`src/rtl/term_key_pkg.sv`:
```
// ---------------------------------------------------------------------------
// term_key_pkg
// Shared types and constants for the terminal key decoder:
//   key_code_e   - key event codes carried on ev_code
//   state_e      - decoder FSM states
//   ASCII_*      - byte values recognised by the escape-sequence parser
//   csi_tilde_key - maps the digit of an "ESC [ n ~" sequence to its key
// ---------------------------------------------------------------------------
package term_key_pkg;

  typedef enum logic [3:0] {
    KEY_CHAR  = 4'd0,
    KEY_LEFT  = 4'd1,
    KEY_RIGHT = 4'd2,
    KEY_UP    = 4'd3,
    KEY_DOWN  = 4'd4,
    KEY_BS    = 4'd5,
    KEY_DEL   = 4'd6,
    KEY_ENTER = 4'd7,
    KEY_INS   = 4'd8,
    KEY_ESC   = 4'd9,
    KEY_HOME  = 4'd10,
    KEY_END   = 4'd11
  } key_code_e;

  typedef enum logic [2:0] {
    ST_IDLE      = 3'd0,
    ST_ESC       = 3'd1,
    ST_CSI       = 3'd2,
    ST_CSI_NUM   = 3'd3,
    ST_UTF8_CONT = 3'd4
  } state_e;

  localparam logic [7:0] ASCII_ESC      = 8'h1B;
  localparam logic [7:0] ASCII_CR       = 8'h0D;
  localparam logic [7:0] ASCII_LF       = 8'h0A;
  localparam logic [7:0] ASCII_BS       = 8'h08;
  localparam logic [7:0] ASCII_DEL      = 8'h7F;
  localparam logic [7:0] ASCII_LBRACKET = 8'h5B;
  localparam logic [7:0] ASCII_O        = 8'h4F;
  localparam logic [7:0] ASCII_TILDE    = 8'h7E;

  // Digit '1'..'4' of "ESC [ n ~" selects HOME / INS / DEL / END.
  function automatic key_code_e csi_tilde_key(input logic [7:0] digit);
    case (digit)
      8'h31:   csi_tilde_key = KEY_HOME;
      8'h32:   csi_tilde_key = KEY_INS;
      8'h33:   csi_tilde_key = KEY_DEL;
      default: csi_tilde_key = KEY_END;
    endcase
  endfunction

endpackage

```
`src/rtl/term_esc_timer.sv`:
```
// ---------------------------------------------------------------------------
// term_esc_timer
// Idle counter used to decide that a lone ESC byte is a real ESC key press.
// Ports:
//   clk, rst  - clock, asynchronous active-high reset
//   clear     - restart the count (ESC byte accepted)
//   tick      - one idle cycle spent waiting in the ESC state
//   expire    - the count reaches ESC_TIMEOUT on this cycle, or already has
//   full      - the count sits at ESC_TIMEOUT (expired, not yet serviced)
// Parameters: ESC_TIMEOUT (idle cycles), CNT_W (counter width).
// ---------------------------------------------------------------------------
module term_esc_timer #(
  parameter int ESC_TIMEOUT = 1000,
  parameter int CNT_W       = 16
) (
  input  logic clk,
  input  logic rst,
  input  logic clear,
  input  logic tick,
  output logic expire,
  output logic full
);

  localparam logic [CNT_W-1:0] LIMIT    = CNT_W'(ESC_TIMEOUT);
  localparam logic [CNT_W-1:0] LIMIT_M1 = CNT_W'(ESC_TIMEOUT - 1);
  localparam logic [CNT_W-1:0] ONE      = CNT_W'(1);

  logic [CNT_W-1:0] cnt;

  // Saturates at LIMIT so a timeout that cannot be serviced yet is remembered.
  always_ff @(posedge clk or posedge rst) begin
    if (rst) begin
      cnt <= '0;
    end else if (clear) begin
      cnt <= '0;
    end else if (tick && !full) begin
      cnt <= cnt + ONE;
    end
  end

  assign full   = (cnt == LIMIT);
  // Expiry is flagged on the idle cycle whose increment reaches LIMIT.
  assign expire = full || (tick && (cnt == LIMIT_M1));

endmodule

```
`src/rtl/term_key_decoder.sv`:
```
// ---------------------------------------------------------------------------
// term_key_decoder
// Turns a stream of terminal bytes into key events: printable ASCII, ENTER,
// backspace, arrows, HOME/END/INS/DEL from ESC/CSI/SS3 sequences, and a lone
// ESC after ESC_TIMEOUT idle cycles.
// Ports:
//   clk, rst            - clock, asynchronous active-high reset
//   in_valid/in_data    - byte input, taken when in_valid && in_ready
//   in_ready            - byte accepted this cycle when high
//   ev_valid/ev_ready   - event output handshake (single output register)
//   ev_code             - key_code_e of the held event
//   ev_rune             - code point for KEY_CHAR, zero for other keys
//   err_pulse           - one-cycle pulse for a malformed or dropped byte
// Parameters: ESC_TIMEOUT, CNT_W (see term_esc_timer).
// Build option: define TERM_KEY_UTF8_EN to decode UTF-8 multi-byte
// characters; without it every byte >= 0x80 is reported as an error.
// ---------------------------------------------------------------------------
module term_key_decoder
  import term_key_pkg::*;
#(
  parameter int ESC_TIMEOUT = 1000,
  parameter int CNT_W       = 16
) (
  input  logic        clk,
  input  logic        rst,
  input  logic        in_valid,
  input  logic [7:0]  in_data,
  output logic        in_ready,
  output logic        ev_valid,
  input  logic        ev_ready,
  output logic [3:0]  ev_code,
  output logic [20:0] ev_rune,
  output logic        err_pulse
);

`ifdef TERM_KEY_UTF8_EN
  localparam int RUNE_W = 21;
`else
  localparam int RUNE_W = 7;
`endif

  state_e            state;
  key_code_e         code_q;
  key_code_e         csi_key;
  logic [RUNE_W-1:0] rune_q;
  logic              ev_valid_q;
  logic              err_q;
  logic              cr_seen;

  logic out_free;
  logic accept;
  logic esc_clear;
  logic esc_tick;
  logic esc_expire;
  logic esc_full;

`ifdef TERM_KEY_UTF8_EN
  logic [20:0] acc_q;
  logic [1:0]  remain_q;
  logic [20:0] acc_next;

  assign acc_next = {acc_q[14:0], in_data[5:0]};
`endif

  // The output register frees this cycle when empty or being taken.
  assign out_free  = !ev_valid_q || ev_ready;
  // A serviced-late ESC timeout owns the output slot before any new byte.
  assign in_ready  = out_free && !((state == ST_ESC) && esc_full);
  assign accept    = in_valid && in_ready;
  assign esc_clear = accept && (state == ST_IDLE) && (in_data == ASCII_ESC);
  assign esc_tick  = (state == ST_ESC) && !accept;

  term_esc_timer #(
    .ESC_TIMEOUT (ESC_TIMEOUT),
    .CNT_W       (CNT_W)
  ) u_esc_timer (
    .clk    (clk),
    .rst    (rst),
    .clear  (esc_clear),
    .tick   (esc_tick),
    .expire (esc_expire),
    .full   (esc_full)
  );

  always_ff @(posedge clk or posedge rst) begin
    if (rst) begin
      state      <= ST_IDLE;
      ev_valid_q <= 1'b0;
      code_q     <= KEY_CHAR;
      rune_q     <= '0;
      err_q      <= 1'b0;
      cr_seen    <= 1'b0;
      csi_key    <= KEY_HOME;
`ifdef TERM_KEY_UTF8_EN
      acc_q      <= '0;
      remain_q   <= '0;
`endif
    end else begin
      err_q <= 1'b0;
      if (ev_ready) begin
        ev_valid_q <= 1'b0;
      end

      if (accept) begin
        cr_seen <= (in_data == ASCII_CR);
        case (state)
          ST_IDLE: begin
            if (in_data == ASCII_ESC) begin
              state <= ST_ESC;
            end else if ((in_data == ASCII_CR) || ((in_data == ASCII_LF) && !cr_seen)) begin
              ev_valid_q <= 1'b1;
              code_q     <= KEY_ENTER;
              rune_q     <= '0;
            end else if ((in_data == ASCII_BS) || (in_data == ASCII_DEL)) begin
              ev_valid_q <= 1'b1;
              code_q     <= KEY_BS;
              rune_q     <= '0;
            end else if ((in_data >= 8'h20) && (in_data <= 8'h7E)) begin
              ev_valid_q <= 1'b1;
              code_q     <= KEY_CHAR;
              rune_q     <= RUNE_W'(in_data);
            end else if (in_data[7]) begin
`ifdef TERM_KEY_UTF8_EN
              // Lead byte length decides how many continuation bytes follow.
              if (in_data[7:5] == 3'b110) begin
                acc_q    <= {16'd0, in_data[4:0]};
                remain_q <= 2'd1;
                state    <= ST_UTF8_CONT;
              end else if (in_data[7:4] == 4'b1110) begin
                acc_q    <= {17'd0, in_data[3:0]};
                remain_q <= 2'd2;
                state    <= ST_UTF8_CONT;
              end else if (in_data[7:3] == 5'b11110) begin
                acc_q    <= {18'd0, in_data[2:0]};
                remain_q <= 2'd3;
                state    <= ST_UTF8_CONT;
              end else begin
                err_q <= 1'b1;
              end
`else
              err_q <= 1'b1;
`endif
            end
            // Remaining control bytes, and LF right after CR, vanish quietly.
          end

          ST_ESC: begin
            if ((in_data == ASCII_LBRACKET) || (in_data == ASCII_O)) begin
              state <= ST_CSI;
            end else begin
              err_q <= 1'b1;
              state <= ST_IDLE;
            end
          end

          ST_CSI: begin
            state <= ST_IDLE;
            case (in_data)
              8'h41: begin ev_valid_q <= 1'b1; code_q <= KEY_UP;    rune_q <= '0; end
              8'h42: begin ev_valid_q <= 1'b1; code_q <= KEY_DOWN;  rune_q <= '0; end
              8'h43: begin ev_valid_q <= 1'b1; code_q <= KEY_RIGHT; rune_q <= '0; end
              8'h44: begin ev_valid_q <= 1'b1; code_q <= KEY_LEFT;  rune_q <= '0; end
              8'h48: begin ev_valid_q <= 1'b1; code_q <= KEY_HOME;  rune_q <= '0; end
              8'h46: begin ev_valid_q <= 1'b1; code_q <= KEY_END;   rune_q <= '0; end
              8'h31, 8'h32, 8'h33, 8'h34: begin
                csi_key <= csi_tilde_key(in_data);
                state   <= ST_CSI_NUM;
              end
              default: err_q <= 1'b1;
            endcase
          end

          ST_CSI_NUM: begin
            state <= ST_IDLE;
            if (in_data == ASCII_TILDE) begin
              ev_valid_q <= 1'b1;
              code_q     <= csi_key;
              rune_q     <= '0;
            end else begin
              err_q <= 1'b1;
            end
          end

`ifdef TERM_KEY_UTF8_EN
          ST_UTF8_CONT: begin
            if (in_data[7:6] == 2'b10) begin
              if (remain_q == 2'd1) begin
                ev_valid_q <= 1'b1;
                code_q     <= KEY_CHAR;
                rune_q     <= acc_next;
                state      <= ST_IDLE;
              end else begin
                acc_q    <= acc_next;
                remain_q <= remain_q - 2'd1;
              end
            end else begin
              // The partial character and the offending byte are both lost.
              err_q <= 1'b1;
              state <= ST_IDLE;
            end
          end
`endif

          default: state <= ST_IDLE;
        endcase
      end else if ((state == ST_ESC) && esc_expire && out_free) begin
        ev_valid_q <= 1'b1;
        code_q     <= KEY_ESC;
        rune_q     <= '0;
        state      <= ST_IDLE;
      end
    end
  end

  assign ev_valid  = ev_valid_q;
  assign ev_code   = code_q;
  assign ev_rune   = 21'(rune_q);
  assign err_pulse = err_q;

endmodule

```
`config.mk`:
```
export PLATFORM = ihp-sg13g2
export DESIGN_NAME = term_key_decoder
export DESIGN_NICKNAME = d
export VERILOG_FILES = /design/src/rtl/term_key_pkg.sv /design/src/rtl/term_esc_timer.sv /design/src/rtl/term_key_decoder.sv
export SDC_FILE = /design/constraint.sdc
export NUM_CORES = 1
export LEC_CHECK = 0
export ABC_AREA = 1
export ABC_CLOCK_PERIOD_IN_PS = 1800
export BUFFER_PORTS_ARGS = -buffer_cell sg13g2_buf_2
export CAP_MARGIN = 0
export CORE_AREA = 30 30 135 138
export DETAILED_ROUTE_END_ITERATION = 10
export DIE_AREA = 0 0 165 168
export PLACE_DENSITY_LB_ADDON = 0.08
export REMOVE_ABC_BUFFERS = 1
export SETUP_SLACK_MARGIN = 0.3
export SLEW_MARGIN = 15
export SYNTH_ARGS = -nofsm -noshare
export SYNTH_HDL_FRONTEND = slang
export SYNTH_SLANG_ARGS = --single-unit
```
`constraint.sdc`:
```
create_clock -name clk -period 1.8 [get_ports clk]
set_input_delay 0.18 -clock clk [delete_from_list [all_inputs] [get_ports clk]]
set_output_delay 0.18 -clock clk [all_outputs]
set_load 0.005 [all_outputs]
```
# Yosys cells after proc, flatten, opt, wreduce, memory -nomap -nowiden
# Index checks and enable logic that the tools add are counted.
# classes
shifts,0
add_sub_neg,1
multipliers,0
reduce_logical,32
n_lt_le_gt_ge,2
div,0
mux,47
n_eq_ne,30
n_bitwise,0
# ops
cell,n
"8-bit by 7-bit == test with 1-bit output, second input constant",10
7-bit 2-to-1 mux,8
"16-bit by 10-bit == test with 1-bit output, second input constant",2
"8-bit by 6-bit == test with 1-bit output, second input constant",4
16-bit 2-to-1 mux,2
4-bit 2-to-1 mux,7
"8-bit by 4-bit == test with 1-bit output, second input constant",3
4-bit one-hot mux with 3 select lines,2
4-bit one-hot mux with 6 select lines,1
7-bit one-hot mux with 3 select lines,1
1-bit 2-to-1 mux,18
"16-bit by 1-bit adder with 16-bit output, second input constant",1
1-bit logical AND,12
6-bit AND reduction,2
10-bit OR reduction,1
3-bit 2-to-1 mux,3
"3-bit != test, second input constant",3
3-bit one-hot mux with 3 select lines,1
"8-bit by 5-bit == test with 1-bit output, second input constant",1
"8-bit by 6-bit greater-or-equal comparator with 1-bit output, second input constant",1
"8-bit by 7-bit less-or-equal comparator with 1-bit output, second input constant",1
"8-bit != test, second input constant",1
"3-bit by 2-bit == test with 1-bit output, second input constant",2
6-bit OR reduction,1
other kinds (14),24
# word_totals
reg_bits,37
inputBits,12
mem_bits_rw,0
mem_count,0
romBits,0
latchBits,0

# Depth between registers and ports, before layout
# Gate-level depths: netlist (run 1).
# logic_depth
word_depth,13
ltp_mapped,13
ltp_nobuf,12

# Hierarchy
# Synthesis (run 1) repeated with hierarchy kept, for this count alone.
# hier_totals
cells_unflattened,346
area_unflattened_um2,4245.6
# modules_own_cells
mod,seq_area_each_um2,area_each_um2,cells_per_inst,instances
term_key_decoder,979.8,2592.7,221,1
term_esc_timer,783.8,1652.9,125,1

# Worst setup path before layout (run 1)
# No wires, ideal clock.
# synth_timing
kind,flip-flop to flip-flop
start,reg state[0]
end,reg rune_q[6]
t_arrival_ns,1.086
period_less_slack_ns,1.204
path_stages_with_launch,12
slack_ns,0.596
required_ns,1.682
path_buffers,2
path_cell_list,dfrbpq_1 -> inv_1 -> nor2_2 -> nand4_1 -> nand3_1 -> buf_4 -> nand3_1 -> nand2_2 -> nand3_1 -> buf_4 -> nand2_2 -> nand2_2
# synth_between
elab_chain_cells,13
elab_cells_between_ends,23
classes_between,eq/ne (8); mux (2); reduce/logical (13)
# synth_rtl
element,line_no,rtl
start: declaration,term_key_decoder.sv:42,state_e state;
start signal: assignment,term_key_decoder.sv:87,state <= ST_IDLE;
start signal: assignment,term_key_decoder.sv:109,state <= ST_ESC;
start signal: assignment,term_key_decoder.sv:149,state <= ST_CSI;
3-bit by 1-bit == test with 1-bit output,"term_key_decoder.sv:68, term_key_decoder.sv:71, term_key_decoder.sv:206",
1-bit logical AND,term_key_decoder.sv:68,assign in_ready = out_free && !((state == ST_ESC) && esc_full);
1-bit zero test,term_key_decoder.sv:68,
1-bit logical AND,term_key_decoder.sv:68,
1-bit logical AND,term_key_decoder.sv:69,assign accept = in_valid && in_ready;
1-bit zero test,term_key_decoder.sv:71,assign esc_tick = (state == ST_ESC) && !accept;
1-bit logical AND,term_key_decoder.sv:71,
1-bit logical AND,term_esc_timer.sv:43,assign expire = full || (tick && (cnt == LIMIT_M1));
1-bit logical OR,term_esc_timer.sv:43,
1-bit logical AND (2 in a row),term_key_decoder.sv:206,end else if ((state == ST_ESC) && esc_expire && out_free) begin
2-bit nonzero test (no source line),-,
6-bit AND reduction (no source line),-,
end signal: assignment,term_key_decoder.sv:121,rune_q <= RUNE_W'(in_data);
end: declaration,term_key_decoder.sv:45,logic [RUNE_W-1:0] rune_q;
# Parallel ways exist; a longest one is shown, timed or not.
# A chain may end at the register's enable or synchronous reset.

# Worst setup path after layout (run 1)
# layout_timing
start,reg u_esc_timer.cnt[14]
end,reg rune_q[6]
# layout_between
elab_chain_cells,13
elab_cells_between_ends,20
classes_between,eq/ne (7); mux (1); reduce/logical (12)
# layout_rtl
element,line_no,rtl
start: declaration,term_esc_timer.sv:28,logic [CNT_W-1:0] cnt;
start signal: assignment,term_esc_timer.sv:37,cnt <= cnt + ONE;
16-bit by 10-bit == test with 1-bit output,term_esc_timer.sv:41,assign full = (cnt == LIMIT);
1-bit logical AND,term_key_decoder.sv:68,
1-bit zero test,term_key_decoder.sv:68,
1-bit logical AND,term_key_decoder.sv:68,
1-bit logical AND,term_key_decoder.sv:69,
1-bit zero test,term_key_decoder.sv:71,
1-bit logical AND,term_key_decoder.sv:71,
1-bit logical AND,term_esc_timer.sv:43,
1-bit logical OR,term_esc_timer.sv:43,
1-bit logical AND (2 in a row),term_key_decoder.sv:206,
2-bit nonzero test (no source line),-,
6-bit AND reduction (no source line),-,
# Parallel ways exist; a longest one is shown, timed or not.

==> out/results.tsv, run 1 <==
metric	value	unit
share of the synthesized area in the top cell type	39.4	%
commonest cells after routing, fill and taps aside	nand2_1 (65), inv_1 (47), nor2_1 (41)	
post-placement cell count	401	
setup TNS	0	ns
#FFs+latches synth	36	
maximum number of buffers from clock root to sink	2	
pins over their fanout limit	0	
Worst Path Class, Setup	reg2reg	
Worst EP required	1.91	ns
fin cells	423	
arrival time at the worst endpoint	1.48	ns
I/O Pins	40	
total number of cells along the worst setup path	11	
Post-route DRC	0	
final-report hold violation count	0	
most common cell after layout, fill and taps aside	nand2_1	
maximum VDD drop	0.00404	V
clock period minus final worst setup slack	1.37	ns
Clock Pin Slew Worst Setup and Hold Paths	0.04	ns
highest metal layer with signal wires	Metal4	
CP endpoint kind	flip-flop	
total power divided by cell area	449	mW/mm^2
clock latency at the later pin of the worst-skew pair	0.23	ns
Metal4 wire len	44	um
number of buffers created by CTS	9	
average detailed-routed wire length per instance	21.5	um
Reg2Reg Setup Slack	0.43	ns
Die Y	168	um
dominant synthesized flop cell	dfrbpq_1	
routed wire length on Metal3	4560	um
number of buffers added on ports	25	
mean instance size in the synthesized netlist	12.3	um^2
clock tree from TritonCTS	done	
cell-by-cell trace of the critical path	nor2_1 > nand2_1 > nor2_1 > nand4_1 > nand2_1 > nor2b_1 > nand3_1 > buf_1 > buf_2 > nand4_1 > nand2_2	
WL Metal2	4500	um
global-route wire length before repair	14600	um
die area	0.0277	mm^2
Core Rows	28	
area of the core	0.0111	mm^2
# hold bufs at CTS	0	
Static Leak	0.388	uW
Max-cap violations	0	
endpoint of the most critical register-to-register path	rune_q[6]	
reg-to-reg critical path startpoint	u_esc_timer.cnt[14]	
cell count of the worst reg-to-reg path	11	
ratio of cells with drive above 1 in the final layout	18.2	%
per-cell via count in the routed design	5.55	
area leader, netlist	dfrbpq_1	
RSZ-0062 raised after global routing	no	
total of fill cells in the finished design	729	
number of antenna violations at the first check in global routing	0	
class of the tightest hold or removal check	in2reg	
library cells used by synthesis	26	
crit-path max cell delay	0.23	ns
largest fanout on the critical path	8	
synthesized area	0.00448	mm^2
CP Buf/Inv Count	2	
Final setup viols	0	
critical path startpoint category	flip-flop	
final slew viol count	0	
tightest slew margin relative to the limit	91.0	%
wire length after detailed routing	9100	um
maximum number of pins on one net before global-route repair	9	
tapcell count	0	
number of warning messages in the yosys log	1	
CTS sink count	36	
cell family contributing the most delay on the critical path	simple AND/OR/NAND/NOR gates	
synthesized instance count	363	
hold_sp	in_valid	
setup clock skew after layout	0.00824	ns
Global Route Usage Sum	4.65	%
maximum operating frequency	0.729	GHz
number of routed nets with antenna violations	0	
n_diodes	0	
vias in the first global route	2509	
net count reported at finish	433	
area grow syn2layout	12.4	%
Slowest cell on crit path	dfrbpq_1	
H-tree depth reported by CTS	3	
overflow left after global routing	0	
x dimension of the die	165	um
clk root buf	buf_4	
placer's final routability congestion estimate	0.504	
register area share after synthesis	39.4	%
half-perimeter wire length after detailed placement	7420	um
Area contributors post-synth	dfrbpq_1 (39%), nand2_1 (11%), nor2_1 (6.6%)	
starting density of the core	40.5	%
first-pass detailed-route iteration total	4	
slew at the pin with the worst max-slew slack	0.225	ns
Tcrit/Tclk final	76.2	%
via total after detailed routing	2348	
number of violations reported at the end of detailed-routing iteration 0	126	
beginning of the critical path	u_esc_timer.cnt[14]	
run status	finished, final reports clean	
worst setup path end	rune_q[6]	
==> worst min-delay path by stage <==
stage	depth (start not counted)	endpoint
4_1_cts	3	ev_valid
6_report	3	ev_valid
3_3_place_gp	2	rune_q[4]
3_5_place_dp	2	rune_q[3]
5_1_grt	3	ev_valid
2_1_floorplan	2	ev_code[1]
==> final cells by class <==
class / count / area, um^2 / share of cell area, %
clock buffer: 9 / 131 / 2.59
timing repair buffer: 58 / 486 / 9.65
sequential: 36 / 1770 / 35.1
multi-input combinational: 255 / 2270 / 45.0
clock inverter: 4 / 21.8 / 0.432
inverter: 47 / 263 / 5.22
tie: 14 / 102 / 2.02
==> power by group <==
| part | switching (uW) | internal (uW) |
|---|---|---|
| clock network | 195 | 190 |
| registers | 82.0 | 1290 |
| logic | 299 | 203 |
| total | 576 | 1680 |
==> registers in the layout (all words and copies together) (netlist names) <==
register,cells
csi_key,4
state,2
rune_q,7
ev_code,4
u_esc_timer.cnt,16
cr_seen,1
ev_valid,1
err_pulse,1
==> layer usage <==
layer   track usage, %  vias up
Metal5               0        -
Metal4               0        0
Metal3            8.39       19
Metal2            10.4     1051
Metal1               -     1278
==> cell families (layout without fill, tap and decap cells) <==
family,count (synthesis),in the layout,share of synthesized area (%)
other cells,1,14,0.162
simple gates,212,212,40.7
buf+inv,71,118,10.2
compound gates,39,39,8.26
xor+xnor,4,4,1.30
flops,36,36,39.4
==> synth_stat cells, types with 5 or more instances <==
library cell / instances
nand2b_1: 10
nor2b_1: 5
nand4_1: 15
nand2_2: 19
nor3_1: 18
nand3_1: 20
a21oi_1: 18
dfrbpq_1: 36
nor2_1: 41
nand2_1: 66
o21ai_1: 16
nor2_2: 11
buf_1: 19
inv_1: 43
==> worst register-to-register path: stages (launching register included) <==
cell,delay [ns]
dfrbpq_1,0.23
nor2_1,0.10
nand2_1,0.06
nor2_1,0.06
nand4_1,0.15
nand2_1,0.08
nor2b_1,0.09
nand3_1,0.10
buf_1,0.09
buf_2,0.11
nand4_1,0.15
nand2_2,0.06
==> repair_timing <==
item | CTS | global route
resized for setup | 1 | 8
pin swaps | 0 | 10
setup endpoints to repair | 3 | 17
setup buffers | 0 | 9
==> through the flow <==
| stage | total power (uW) | utilization (%) | setup slack [ns] | hold WS (ns) | area [um^2] |
|---|---|---|---|---|---|
| CTS | 2260 | 44.6 | 0.354 | 0.172 | 4940 |
| detailed placement | 1870 | 43.2 | 0.213 | 0.277 | 4780 |
| global route | 2390 | 45.5 | 0.289 | 0.174 | 5040 |
| global placement | 1870 | 43.2 | 0.235 | 0.278 | 4780 |
| floorplan | 1680 | - | 0.107 | 0.276 | 4380 |
| finish | 2260 | 45.5 | 0.428 | 0.181 | 5040 |
Note: power is estimated with default switching activity, not from simulation.
==> run 2, diff against run 1 <==
--- a/config.mk
+++ b/config.mk
@@ -6,7 +6,7 @@
 export NUM_CORES = 1
 export LEC_CHECK = 0
 export ABC_AREA = 1
-export ABC_CLOCK_PERIOD_IN_PS = 1800
+export ABC_CLOCK_PERIOD_IN_PS = 1400
 export BUFFER_PORTS_ARGS = -buffer_cell sg13g2_buf_2
 export CAP_MARGIN = 0
 export CORE_AREA = 30 30 135 138
==> constraint.sdc (replaced) <==
create_clock -name clk -period 1.4 [get_ports clk]
set_input_delay 0.14 -clock clk [delete_from_list [all_inputs] [get_ports clk]]
set_output_delay 0.14 -clock clk [all_outputs]
set_load 0.005 [all_outputs]
==> out/results.tsv, run 2 (synthesized netlist as in run 1, its figures left out) <==
metric	value	unit
I/O Pins	40	
area of the core	0.0111	mm^2
maximum operating frequency	0.744	GHz
average detailed-routed wire length per instance	21.2	um
cell count of the worst reg-to-reg path	14	
maximum VDD drop	0.00900	V
x dimension of the die	165	um
tapcell count	0	
cell family contributing the most delay on the critical path	simple AND/OR/NAND/NOR gates	
Worst Path Class, Setup	reg2reg	
WL Metal2	5110	um
tightest slew margin relative to the limit	90.6	%
vias in the first global route	2710	
clk root buf	buf_4	
wire length after detailed routing	10100	um
maximum number of pins on one net before global-route repair	9	
clock latency at the later pin of the worst-skew pair	0.23	ns
commonest cells after routing, fill and taps aside	nand2_1 (56), buf_1 (56), buf_2 (43)	
total chip power	3220	uW
multi-input gate area in the final layout	0.00241	mm^2
Metal4 wire len	219	um
CP endpoint kind	flip-flop	
CTS sink count	36	
Hold Path Stages	3	
Worst EP required	1.51	ns
number of violations reported at the end of detailed-routing iteration 0	122	
ratio of cells with drive above 1 in the final layout	31.5	%
class of the tightest hold or removal check	in2reg	
Core Rows	28	
post-placement cell count	428	
Post-route DRC	0	
maximum number of buffers from clock root to sink	2	
die area	0.0277	mm^2
CP Buf/Inv Count	7	
crit-path max cell delay	0.20	ns
clock tree from TritonCTS	done	
total power divided by cell area	538	mW/mm^2
n_diodes	0	
H-tree depth reported by CTS	3	
placer's final routability congestion estimate	0.509	
run status	finished, final reports clean	
RSZ-0062 raised after global routing	yes	
overflow left after global routing	0	
largest fanout on the critical path	3	
most frequent CP cell	buf_1	
setup clock skew after layout	0.0106	ns
Clock Pin Slew Worst Setup and Hold Paths	0.04	ns
number of routed nets with antenna violations	0	
pins over their fanout limit	0	
flip-flop count of the largest register, all copies and words added	16	
largest registers	u_esc_timer.cnt x16, rune_q x7	
net count reported at finish	489	
per-cell via count in the routed design	5.41	
register with the highest flop count	u_esc_timer.cnt	
# hold bufs at CTS	0	
slew at the pin with the worst max-slew slack	0.235	ns
Global Route Usage Sum	5.06	%
area grow syn2layout	33.5	%
clock period minus final worst setup slack	1.34	ns
final-report hold violation count	0	
Slowest cell on crit path	dfrbpq_2	
Tcrit/Tclk final	96.0	%
number of buffers created by CTS	9	
arrival time at the worst endpoint	1.45	ns
number of buffers added on ports	25	
cell-by-cell trace of the critical path	inv_2 > nor2_2 > nand2_2 > nor2_2 > nand4_1 > nand3_1 > nand3_1 > buf_1 > buf_1 > buf_1 > buf_1 > buf_1 > buf_1 > nand3_1	
starting density of the core	40.5	%
final slew viol count	0	
half-perimeter wire length after detailed placement	7650	um
Static Leak	0.348	uW
number of antenna violations at the first check in global routing	0	
routed wire length on Metal3	4800	um
total number of cells along the worst setup path	14	
global-route wire length before repair	15900	um
Die Y	168	um
Max-cap violations	0	
Final setup viols	0	
area taken by flip-flops and latches	0.00178	mm^2
critical path startpoint category	flip-flop	
total of fill cells in the finished design	669	
first-pass detailed-route iteration total	4	
fin cells	479	
via total after detailed routing	2593	
-- run 2: layer usage --
metal   share of wire, %  track usage [%]  up-vias
Metal5             0.069                0        -
Metal1                 -                -     1397
Metal3                47             8.70       40
Metal4               2.2           0.0161        2
Metal2                50             11.8     1154
-- run 2: layout make-up --
cell class / instances / share of cell area, %
multi-input cells: 255 / 40.4
flip-flops and latches: 36 / 29.8
repair buffers: 114 / 20.9
inverters: 47 / 4.73
clock buffers: 9 / 2.18
tie cells: 14 / 1.70
clock inverters: 4 / 0.364
-- run 2: stage by stage --
| stage | TNS, ns | util, % | hold slack (ns) | setup slack (ns) | cell area [um^2] |
|---|---|---|---|---|---|
| CTS | 0 | 51.7 | 0.133 | 0.130 | 5720 |
| global route | -0.0977 | 54.0 | 0.125 | -0.0203 | 5980 |
| detailed placement | 0 | 45.4 | 0.281 | 0.00401 | 5020 |
| global placement | 0 | 45.4 | 0.278 | 0.0368 | 5020 |
| finish | 0 | 54.0 | 0.142 | 0.0564 | 5980 |
| floorplan | -5.37 | - | 0.257 | -0.293 | 4380 |
-- run 2: path summary, 6_finish.rpt --
path / start / end / slack, ns
setup / recovery: u_esc_timer.cnt[5] / ev_valid / 0.06
hold / removal: in_valid / ev_valid / 0.14
setup reg to reg: u_esc_timer.cnt[5] / ev_valid / 0.06
hold reg to reg: rune_q[5] / rune_q[5] / 0.29
max in group asynchronous: rst / rune_q[4] / 0.73
min in group asynchronous: rst / u_esc_timer.cnt[3] / 0.19
-- run 2: tightest hold or removal path, stage by stage --
cell     delay, ns
buf_2         0.08
nand2_1       0.04
nand3_1       0.06
-- run 2: what timing repair did --
| action | CTS | global route |
|---|---|---|
| pin swaps | 19 | 13 |
| setup endpoints to repair | 35 | 37 |
| setup buffers | 31 | 7 |
| gates resized for setup | 63 | 28 |
-- run 2: power breakdown --
part / internal (uW) / total, uW / switching [uW]
clock: 244 / 501 / 257
combinational: 457 / 956 / 499
sequential: 1680 / 1760 / 87.3
total: 2380 / 3220 / 843
